File: src/rtl/axi_reg_slave.sv
// Register-bank responder for the simplified AXI-lite bus: single-beat writes
// and reads with one-cycle accept/response pulses and per-register strobes.
module axi_reg_slave #(
  parameter logic [31:0]      BASE_ADDR = 32'h0000_0000,
  parameter int               ADDR_W    = 3,
  parameter int               NREGS     = 8,
  parameter logic [NREGS-1:0] RO_MASK   = '0,
  parameter logic [31:0]      RESET_VAL = 32'h0000_0000
) (
  input  logic                  clk,
  input  logic                  rst,
  input  logic                  wvalid,
  output logic                  wready,
  input  logic [31:0]           awaddr,
  input  logic [31:0]           wdata,
  input  logic [3:0]            wstrb,
  output logic                  bvalid,
  input  logic                  arvalid,
  output logic                  arready,
  input  logic [31:0]           araddr,
  output logic                  rvalid,
  output logic [31:0]           rdata,
  output logic [NREGS*32-1:0]   regs_out,
  input  logic [NREGS*32-1:0]   regs_in,
  output logic [NREGS-1:0]      wr_pulse,
  output logic [NREGS-1:0]      rd_pulse
);

  typedef enum logic [2:0] {IDLE, WACK, WRESP, RACK, RRESP} state_t;

  state_t           state_q, state_d;
  logic             wready_q, wready_d;
  logic             bvalid_q, bvalid_d;
  logic             arready_q, arready_d;
  logic             rvalid_q, rvalid_d;
  logic [31:0]      rdata_q, rdata_d;
  logic [NREGS-1:0] wr_pulse_q, wr_pulse_d;
  logic [NREGS-1:0] rd_pulse_q, rd_pulse_d;
  logic [31:0]      regs_q [NREGS];
  logic [31:0]      regs_d [NREGS];

  // The byte offset within a word (addr[1:0]) plays no part in decoding.
  function automatic logic addr_hit(input logic [31:0] addr);
    return (addr[31:ADDR_W+2] == BASE_ADDR[31:ADDR_W+2]) &&
           (int'(addr[ADDR_W+1:2]) < NREGS);
  endfunction

  function automatic logic [ADDR_W-1:0] addr_idx(input logic [31:0] addr);
    return addr[ADDR_W+1:2];
  endfunction

  always_comb begin
    state_d    = state_q;
    wready_d   = 1'b0;
    bvalid_d   = 1'b0;
    arready_d  = 1'b0;
    rvalid_d   = 1'b0;
    rdata_d    = rdata_q;
    wr_pulse_d = '0;
    rd_pulse_d = '0;
    regs_d     = regs_q;

    unique case (state_q)
      IDLE: begin
        if (wvalid) begin
          state_d  = WACK;
          wready_d = 1'b1;
          for (int i = 0; i < NREGS; i++) begin
            if (addr_hit(awaddr) && addr_idx(awaddr) == ADDR_W'(i) && !RO_MASK[i]) begin
              wr_pulse_d[i] = 1'b1;
              for (int k = 0; k < 4; k++) begin
                if (wstrb[k]) regs_d[i][8*k +: 8] = wdata[8*k +: 8];
              end
            end
          end
        end else if (arvalid) begin
          state_d   = RACK;
          arready_d = 1'b1;
          rdata_d   = 32'h0;
          for (int i = 0; i < NREGS; i++) begin
            if (addr_hit(araddr) && addr_idx(araddr) == ADDR_W'(i)) begin
              rd_pulse_d[i] = 1'b1;
              rdata_d       = RO_MASK[i] ? regs_in[32*i +: 32] : regs_q[i];
            end
          end
        end
      end
      WACK: begin
        state_d  = WRESP;
        bvalid_d = 1'b1;
      end
      WRESP: state_d = IDLE;
      RACK: begin
        state_d  = RRESP;
        rvalid_d = 1'b1;
      end
      RRESP: state_d = IDLE;
      default: state_d = IDLE;
    endcase
  end

  always_ff @(posedge clk or posedge rst) begin
    if (rst) begin
      state_q    <= IDLE;
      wready_q   <= 1'b0;
      bvalid_q   <= 1'b0;
      arready_q  <= 1'b0;
      rvalid_q   <= 1'b0;
      rdata_q    <= 32'h0;
      wr_pulse_q <= '0;
      rd_pulse_q <= '0;
      for (int i = 0; i < NREGS; i++) regs_q[i] <= RESET_VAL;
    end else begin
      state_q    <= state_d;
      wready_q   <= wready_d;
      bvalid_q   <= bvalid_d;
      arready_q  <= arready_d;
      rvalid_q   <= rvalid_d;
      rdata_q    <= rdata_d;
      wr_pulse_q <= wr_pulse_d;
      rd_pulse_q <= rd_pulse_d;
      regs_q     <= regs_d;
    end
  end

  assign wready   = wready_q;
  assign bvalid   = bvalid_q;
  assign arready  = arready_q;
  assign rvalid   = rvalid_q;
  assign rdata    = rdata_q;
  assign wr_pulse = wr_pulse_q;
  assign rd_pulse = rd_pulse_q;

  // Read-only slices come straight from the peripheral.
  for (genvar i = 0; i < NREGS; i++) begin : g_out
    assign regs_out[32*i +: 32] = RO_MASK[i] ? regs_in[32*i +: 32] : regs_q[i];
  end

endmodule
File: config.mk
export PLATFORM = ihp-sg13g2
export DESIGN_NAME = axi_reg_slave
export DESIGN_NICKNAME = d
export VERILOG_FILES = /design/src/rtl/axi_reg_slave.sv
export SDC_FILE = /design/constraint.sdc
export NUM_CORES = 1
export LEC_CHECK = 0
export BUFFER_PORTS_ARGS = -buffer_cell sg13g2_buf_2
export CORE_UTILIZATION = 40
export CTS_CLUSTER_DIAMETER = 150
export DETAILED_ROUTE_END_ITERATION = 10
export PLACE_DENSITY_LB_ADDON = 0.3
export SYNTH_ARGS = -nofsm -noshare
export SYNTH_HDL_FRONTEND = slang
export SYNTH_SLANG_ARGS = --single-unit
File: constraint.sdc
create_clock -name clk -period 16.85 [get_ports clk]
set_clock_uncertainty 0.1 [all_clocks]
set_input_delay 0.8425 -clock clk [delete_from_list [all_inputs] [get_ports clk]]
set_output_delay 0.8425 -clock clk [all_outputs]
set_load 0.05 [all_outputs]
==> metrics.log, run 1 <==
[metrics] status: finished, final reports clean
[metrics] hpwl dp: roughly 54 mm
[metrics] total leakage power: between 2000 and 2500 nW
[metrics] number of nets in the synthesized netlist: approximately 1,500
[metrics] maximum number of pins on one net before global-route repair: 9
[metrics] Worst setup EP type: register
[metrics] Sw Share: between 15 and 20%
[metrics] via count: between 10,000 and 15,000
[metrics] worst endpoint data arrival time: between 3 and 4 ns
[metrics] Avg Inst Size Synth: between 20 and 25 um^2
[metrics] detail-routed via count per cell: 6.524
[metrics] total number of nets in the final design: 1,913
[metrics] switching power: between 0.2 and 0.3 mW
[metrics] post-synthesis mux area share: roughly a quarter
[metrics] portion of total power attributed to the clock network: a little over a third
[metrics] ratio of cells with drive above 1 in the final layout: between 30% and 40%
[metrics] iteration-0 DRC count of the detailed router: about 400
[metrics] DRT Metal2 WL: 32.14 mm
[metrics] count of boundary I/O pins: between 600 and 700
[metrics] Max Cap Violations: 0
[metrics] Simple-Gate Fraction of Synth Area: a little under 8%
[metrics] Clk Latency, worst-skew pair: a little over 0.3 ns
[metrics] clock transition at the register clock pins on the worst setup and hold paths after CTS: approximately 0.03 ns
[metrics] Port Buffer Count: 407
[metrics] final design instance area without fill: between 30,000 and 40,000 um^2
[metrics] Worst IR Drop VDD: around 0.00053 V
[metrics] vias in the first global route: 11,140
[metrics] area of placed instances: a little under 30,000 um^2
[metrics] CTS root buffer: sg13g2_buf_8
[metrics] critical path fanouts, max: 8
[metrics] wire length on Metal4: roughly 970 um
[metrics] sequential cell area fraction in the yosys report: around three fifths
[metrics] Resize count post-CTS: 0
[metrics] post-detailed-route count of antenna-violating nets: 0
[metrics] total power per unit cell area: around 54 nW/um^2
[metrics] Post-Route Setup TNS: 0 ns
[metrics] biggest area consumer among synthesized cells: sg13g2_dfrbpq_1
[metrics] grt ovf: 0
[metrics] final hold viol count: 0
[metrics] register bit total from synthesis: 311
[metrics] post-CTS repair timing setup buffer count: 0
[metrics] fill cell total of the finished layout: roughly 3,500
[metrics] die area: 83,980 um^2
[metrics] chip height: ~290 um
[metrics] Multi-input gate area: 9502 um^2
[metrics] share of power burned in registers: roughly three fifths
[metrics] total wire length after detailed routing: 69.22 mm
[metrics] H-tree depth reported by CTS: 3
[metrics] last weighted congestion value of the routability-driven placer: ~0.62
[metrics] worst-case clock buffer depth: 3
[metrics] required time at the worst-slack endpoint: approximately 17 ns
[metrics] number of remaining DRC errors: 0
[metrics] tap cell count: 0
[metrics] post-synthesis cell area: about 26,000 um^2
[metrics] die width: just under 300 um
[metrics] global-route usage over all layers: between 10% and 20%
[metrics] Post-CTS Hold Buffers: 0
[metrics] Synth area leaders: sg13g2_dfrbpq_1, sg13g2_mux2_1, sg13g2_mux4_1
[metrics] unrepaired setup endpoints after global routing: no
[metrics] fraction of post-synthesis cell area in the top cell type by area: roughly 60%
[metrics] clock tree from TritonCTS: built
[metrics] area overhead of the layout relative to synthesis: 20.48%
[metrics] startpoint type of the worst setup path: input port
[metrics] wire length of the first global-routing pass: roughly 97 mm
[metrics] iteration count of the initial detailed-routing pass: 4
[metrics] count of clock tree sinks: 311
[metrics] Comb power frac: about 4.4%
[metrics] antenna violations before repair: 0
[metrics] WL/cell: about 45 um
[metrics] final standard cell utilization of the core: 48.56%
[metrics] number of max-fanout violations in the final report: 0
[metrics] worst min-delay path class: reg -> reg
[metrics] Core ar.: between 60,000 and 70,000 um^2
[metrics] largest family of logic cells by synthesized area: multiplexers
[metrics] Initial Utilization: between 40% and 50%
[metrics] Worst-Margin Slew: roughly 0.94 ns
[metrics] FP Rows: 67
[metrics] Sequential Area: between 15,000 and 20,000 um^2
[metrics] Relative slew margins: between 60% and 70%
[metrics] Final Max Slew Viols: 0
[metrics] time the worst path needs with I/O delays and setup: approximately 3 ns
[metrics] crit share post-route: 17.57%
[metrics] xor and xnor fraction of the mapped netlist area: 0%
[metrics] compound-gate portion of the synthesized area: 5.143%
[metrics] Routed Metal3 length: around 36 mm
[metrics] maximum achievable frequency: approximately 340 MHz
[metrics] TritonCTS Buffers: 48
[metrics] classification of the worst setup path: in -> reg
[metrics] Setup violations, final: 0
[metrics] Distinct cells, synth: 29
[metrics] internal power: 1.414 mW
[metrics] diode count: 0
[metrics] number of warnings printed during yosys synthesis: 1
[metrics] number of instances in the synthesized netlist: 1,113
==> kinds of logic (layout without fill, tap and decap cells) <==
| group | count (synthesis) | in the layout |
|---|---|---|
| compound gates | 132 | 132 |
| buf+inv | 134 | 574 |
| flops | 311 | 311 |
| mux | 319 | 319 |
| simple gates | 217 | 217 |
==> layout by cell type (no fill, tap or decap), drive strengths merged, types with 10 or more instances in the layout <==
| cell | n |
|---|---|
| a21oi | 30 |
| a221oi | 10 |
| a22oi | 47 |
| and2 | 42 |
| buf | 558 |
| dfrbpq | 311 |
| inv | 16 |
| mux2 | 301 |
| mux4 | 18 |
| nand2 | 82 |
| nor2 | 33 |
| nor3 | 15 |
| nor4 | 21 |
| o21ai | 45 |
==> metrics by stage <==
stage                     power [mW]  hold slack [ns]  cells  setup slack [ns]
after floorplan                1.078           0.1691   1113             10.46
after global placement         1.092           0.1747   1503             13.61
after detailed placement       1.093           0.1770   1503             13.59
after CTS                      1.683           0.1848   1553             13.93
after global routing           1.713           0.1962   1553             13.79
final                          1.683           0.1851   1553             13.89
==> registers in the layout, summed over array words and instances, names as in the netlist <==
signal,flops
regs_out,256
rdata,32
rd_pulse,8
wr_pulse,8
state_q,3
arready,1
bvalid,1
rvalid,1
wready,1
==> synthesized netlist by cell type <==
cell / count
sg13g2_nor2b_1: 6
sg13g2_nand3_1: 6
sg13g2_nor3_1: 14
sg13g2_dfrbpq_1: 311
sg13g2_nand4_1: 2
sg13g2_mux4_1: 18
sg13g2_nor3_2: 1
sg13g2_nand2b_1: 2
sg13g2_and2_1: 42
sg13g2_buf_2: 12
sg13g2_mux2_1: 301
sg13g2_or4_1: 2
sg13g2_nand3b_1: 1
sg13g2_buf_8: 8
sg13g2_o21ai_1: 45
sg13g2_nor4_2: 9
sg13g2_buf_1: 81
sg13g2_inv_1: 15
sg13g2_nor2_1: 33
sg13g2_or2_2: 1
sg13g2_nor4_1: 12
sg13g2_a22oi_1: 47
sg13g2_or3_1: 1
sg13g2_buf_4: 18
sg13g2_nand2_2: 25
sg13g2_nand2_1: 57
sg13g2_a221oi_1: 10
sg13g2_or2_1: 3
sg13g2_a21oi_1: 30
==> power by group through the flow <==
stage | clock (mW) | combinational, mW | sequential, mW
6_report | 0.599 | 0.0745 | 1.01
5_1_grt | 0.623 | 0.0810 | 1.01
4_1_cts | 0.598 | 0.0751 | 1.01
2_1_floorplan | 0 | 0.0402 | 1.04
3_5_place_dp | 0 | 0.0749 | 1.02
3_3_place_gp | 0 | 0.0742 | 1.02
==> area by class of cell <==
type | instances | area share, %
multi-input combinational | 668 | 30.37
clock buffer | 49 | 6.478
inverter | 15 | 0.2610
timing repair buffer | 509 | 14.17
sequential | 311 | 48.70
clock inverter | 1 | 0.01740
==> critical path: stages <==
cell and delay [ns]:
sg13g2_buf_2 0.06, sg13g2_nor4_2 0.13, sg13g2_nand4_1 0.38, sg13g2_nor4_2 0.85, sg13g2_nand2_2 0.55, sg13g2_mux2_1 0.22
==> path summary, 6_finish.rpt <==
| kind | from | end | slack [ns] | cells past startpoint |
|---|---|---|---|---|
| max in group asynchronous | rst | regs_out[4] | 14.38 | 8 |
| setup reg to reg | state_q[2] | rdata[10] | 14.54 | 7 |
| min in group asynchronous | rst | regs_out[185] | 0.79 | 2 |
| setup / recovery | awaddr[5] | regs_out[212] | 13.89 | 6 |
| hold / removal | rdata[31] | rdata[31] | 0.19 | 2 |
| hold reg to reg | rdata[31] | rdata[31] | 0.19 | 2 |
==> routing by layer <==
layer	part of all wire, %	GRT usage, %
Metal5	0	0
Metal3	52	19.65
Metal4	1.4	0.1428
Metal2	46	22.24
No activity file was read; power rests on OpenSTA's default activity.
==> run 2, diff against run 1 <==
- ABC_AREA: unset -> 1
- clock period: 16.85 -> 3 ns (I/O delays scaled with it)
==> run 2 against run 1 <==
Compared with the run above: cell area increased by 4.3%; worst setup slack got worse by 13 ns; sequential power increased to 6.0 times the previous value; worst hold slack got worse by 0.14 ns; utilization increased by 0.061 points; wire length increased by 10%; synthesized cell count increased by 44%; count of clock-buffer cells in the layout unchanged; combinational power increased to 15 times the previous value; largest cell class unchanged.
==> metrics.log, run 2 <==
[metrics] status: finished, final reports clean
[metrics] maximum number of pins on one net before global-route repair: 9
[metrics] tap cell count: 0
[metrics] via count: ~14,000
[metrics] leading post-synthesis cells by instance count: sg13g2_nand2_1, sg13g2_dfrbpq_1, sg13g2_o21ai_1, sg13g2_nand3_1, sg13g2_nor2b_1
[metrics] reg2reg start: state_q[2]
[metrics] most frequent cells in the layout: sg13g2_buf_2, sg13g2_nand2_1, sg13g2_dfrbpq_1, sg13g2_o21ai_1, sg13g2_buf_1
[metrics] R2R cell count: 8
[metrics] hold path depth: 3
[metrics] Sw Share: 19.90%
[metrics] die width: 296.5 um
[metrics] time the worst path needs with I/O delays and setup: between 2 and 2.5 ns
[metrics] classification of the worst setup path: in -> reg
[metrics] Setup violations, final: 0
[metrics] Port Buffer Count: 407
[metrics] Clk Latency, worst-skew pair: 0.32 ns
[metrics] iteration count of the initial detailed-routing pass: 4
[metrics] worst slack after detailed placement: 0.7909 ns
[metrics] number of warnings printed during yosys synthesis: 1
[metrics] hpwl dp: 61.22 mm
[metrics] CTS root buffer: sg13g2_buf_8
[metrics] Post-CTS Hold Buffers: 11
[metrics] ordered cell list for the critical path: dlygate4sd3_1 > buf_2 > inv_4 > nor2_2 > nand3_1 > nor4_2 > nand2_2 > nor3_2 > buf_1 > nand3_1 > buf_1 > o21ai_1
[metrics] antenna violations before repair: 0
[metrics] WL/cell: roughly 36 um
[metrics] maximum achievable frequency: about 440 MHz
[metrics] capture point of the worst reg-to-reg path: regs_out[252]
[metrics] Relative slew margins: 79.49%
[metrics] Final Max Slew Viols: 0
[metrics] wire length of the first global-routing pass: between 100 and 150 mm
[metrics] number of remaining DRC errors: 0
[metrics] unrepaired setup endpoints after global routing: no
[metrics] TritonCTS Buffers: 48
[metrics] count of clock tree sinks: between 300 and 400
[metrics] number of nets in the synthesized netlist: a little under 2,000
[metrics] worst min-delay path class: in -> reg
[metrics] post-CTS repair timing setup buffer count: 0
[metrics] required time at the worst-slack endpoint: about 3.1 ns
[metrics] Worst setup EP type: register
[metrics] sequential cell area fraction in the yosys report: a little under three fifths
[metrics] worst hold slack across all endpoints: about 0.047 ns
[metrics] final hold viol count: 0
[metrics] Worst-Margin Slew: between 0.5 and 0.6 ns
[metrics] Comb power frac: between 10% and 20%
[metrics] delay of the slowest cell on the worst path: about 0.38 ns
[metrics] register bit total from synthesis: between 300 and 400
[metrics] post-detailed-route count of antenna-violating nets: 0
[metrics] critical path fanouts, max: 8
[metrics] library cell contributing the largest single delay on the critical path: sg13g2_nand3_1
[metrics] DRT Metal2 WL: about 34 mm
[metrics] share of power burned in registers: 57.5%
[metrics] global-route usage over all layers: about 11%
[metrics] total leakage power: between 2000 and 2500 nW
[metrics] startpoint type of the worst setup path: input port
[metrics] Synth area leaders: sg13g2_dfrbpq_1, sg13g2_nand2_1, sg13g2_o21ai_1
[metrics] detail-routed via count per cell: about 6.3
[metrics] grt ovf: 0
[metrics] number of max-fanout violations in the final report: 0
[metrics] crit share post-route: 75.42%
[metrics] FP Rows: a little under 70
[metrics] Routed Metal3 length: approximately 40 mm
[metrics] most frequent cell after synthesis: sg13g2_nand2_1
[metrics] fraction of post-synthesis cell area in the top cell type by area: between 50% and 60%
[metrics] Hold Path End: regs_out[217]
[metrics] HP Start: wdata[25]
[metrics] Max Cap Violations: 0
[metrics] wire length on Metal4: ~2.5 mm
[metrics] Core ar.: between 60,000 and 70,000 um^2
[metrics] diode count: 0
[metrics] H-tree depth reported by CTS: 3
[metrics] main flop type after synthesis: sg13g2_dfrbpq_1
[metrics] final standard cell utilization of the core: between 40 and 50%
[metrics] worst-case clock buffer depth: 3
[metrics] clock tree from TritonCTS: built
[metrics] Initial Utilization: ~41%
[metrics] Worst IR Drop VDD: 0.007290 V
[metrics] portion of total power attributed to the clock network: between 30% and 40%
[metrics] total power per unit cell area: about 320 nW/um^2
[metrics] ratio of cells with drive above 1 in the final layout: approximately a quarter
[metrics] Avg Inst Size Synth: 17.02 um^2
[metrics] internal power: ~8.4 mW
[metrics] chip height: roughly 300 um
[metrics] vias in the first global route: about 14,000
[metrics] Distinct cells, synth: 26
[metrics] total number of nets in the final design: roughly 2,500
[metrics] biggest area consumer among synthesized cells: sg13g2_dfrbpq_1
[metrics] clock transition at the register clock pins on the worst setup and hold paths after CTS: around 0.02 ns
[metrics] last weighted congestion value of the routability-driven placer: between 0.5 and 0.6
[metrics] iteration-0 DRC count of the detailed router: 815
[metrics] final setup margin: approximately 0.74 ns
[metrics] switching power: roughly 2.1 mW
[metrics] Post-Route Setup TNS: 0 ns
[metrics] worst endpoint data arrival time: approximately 2.3 ns
[metrics] Resize count post-CTS: 0
[metrics] number of instances in the synthesized netlist: 1,607
[metrics] die area: between 80,000 and 90,000 um^2
[metrics] post-synthesis cell area: 27,340 um^2
[metrics] count of boundary I/O pins: ~670
[metrics] area overhead of the layout relative to synthesis: 19.33%
[metrics] flip-flop count of the largest register after layout: 256
[metrics] reg-to-reg setup timing slack: 0.91 ns
[metrics] most common cell after layout, fill and taps aside: sg13g2_buf_2
[metrics] total wire length after detailed routing: 76.41 mm
==> run 2: changes by cell type after synthesis, moves of 51 or more <==
cell            change
sg13g2_mux2_1     -301
sg13g2_nand2_1    +278
sg13g2_o21ai_1    +212
sg13g2_nand3_1    +117
sg13g2_nor2b_1     +98
sg13g2_nand4_1     +64
sg13g2_nor3_1      +58
sg13g2_buf_1       -51
==> run 2: worst max-delay path, delay by kind of cell <==
| family | cells | cell delay [ns] |
|---|---|---|
| buffers and inverters | 5 | 0.99 |
| AO/OA/AOI/OAI | 1 | 0.12 |
| AND/OR/NAND/NOR | 6 | 1.07 |
==> run 2: how the worst max path moves through the flow <==
stage	from	endpoint
floorplan	rst	arready
global placement	awaddr[15]	regs_out[154]
detailed placement	awaddr[15]	regs_out[156]
CTS	wvalid	regs_out[156]
global route	state_q[2]	regs_out[252]
finish	wvalid	regs_out[156]
==> run 2: power groups by stage <==
stage	registers (mW)	logic, mW	clock network (mW)
2_1_floorplan	6.46	0.333	0
6_report	6.05	1.13	3.34
3_5_place_dp	6.09	1.12	0
3_3_place_gp	6.09	1.10	0
4_1_cts	6.05	1.13	3.36
5_1_grt	6.07	1.21	3.50
==> run 2: cell families (layout without fill, tap and decap cells) <==
| logic type | after synthesis | count (layout) | share of synthesized area, % |
|---|---|---|---|
| and+or+nand+nor | 828 | 828 | 25.93 |
| buffers and inverters | 178 | 721 | 8.732 |
| DFF | 311 | 311 | 55.72 |
| AOI/OAI and AO/OA | 290 | 290 | 9.621 |
==> run 2: metal layers <==
metal | global-route usage (%) | vias up | part of all wire, %
Metal4 | 0.2376 | 8 | 3.2
Metal2 | 23.92 | 6425 | 45
Metal5 | 0.02714 | - | 0.13
Metal1 | - | 6740 | -
Metal3 | 20.46 | 356 | 52
==> run 2: final cells by class <==
cell class	instances	area (um^2)
repair buffers	622	5358
multi-input cells	1118	9722
fillers	3929	34490
flip-flops and latches	311	15240
clock inverters	1	5.443
inverters	49	283.0
clock buffers	49	2027
==> run 2: stage by stage <==
| stage | area, um^2 | power, mW | instances |
|---|---|---|---|
| 2_1_floorplan | 27350 | 6.790 | 1607 |
| 4_1_cts | 32630 | 10.54 | 2150 |
| 3_5_place_dp | 30420 | 7.208 | 2089 |
| 5_1_grt | 32630 | 10.78 | 2150 |
| 3_3_place_gp | 30420 | 7.194 | 2089 |
| 6_report | 32630 | 10.52 | 2150 |
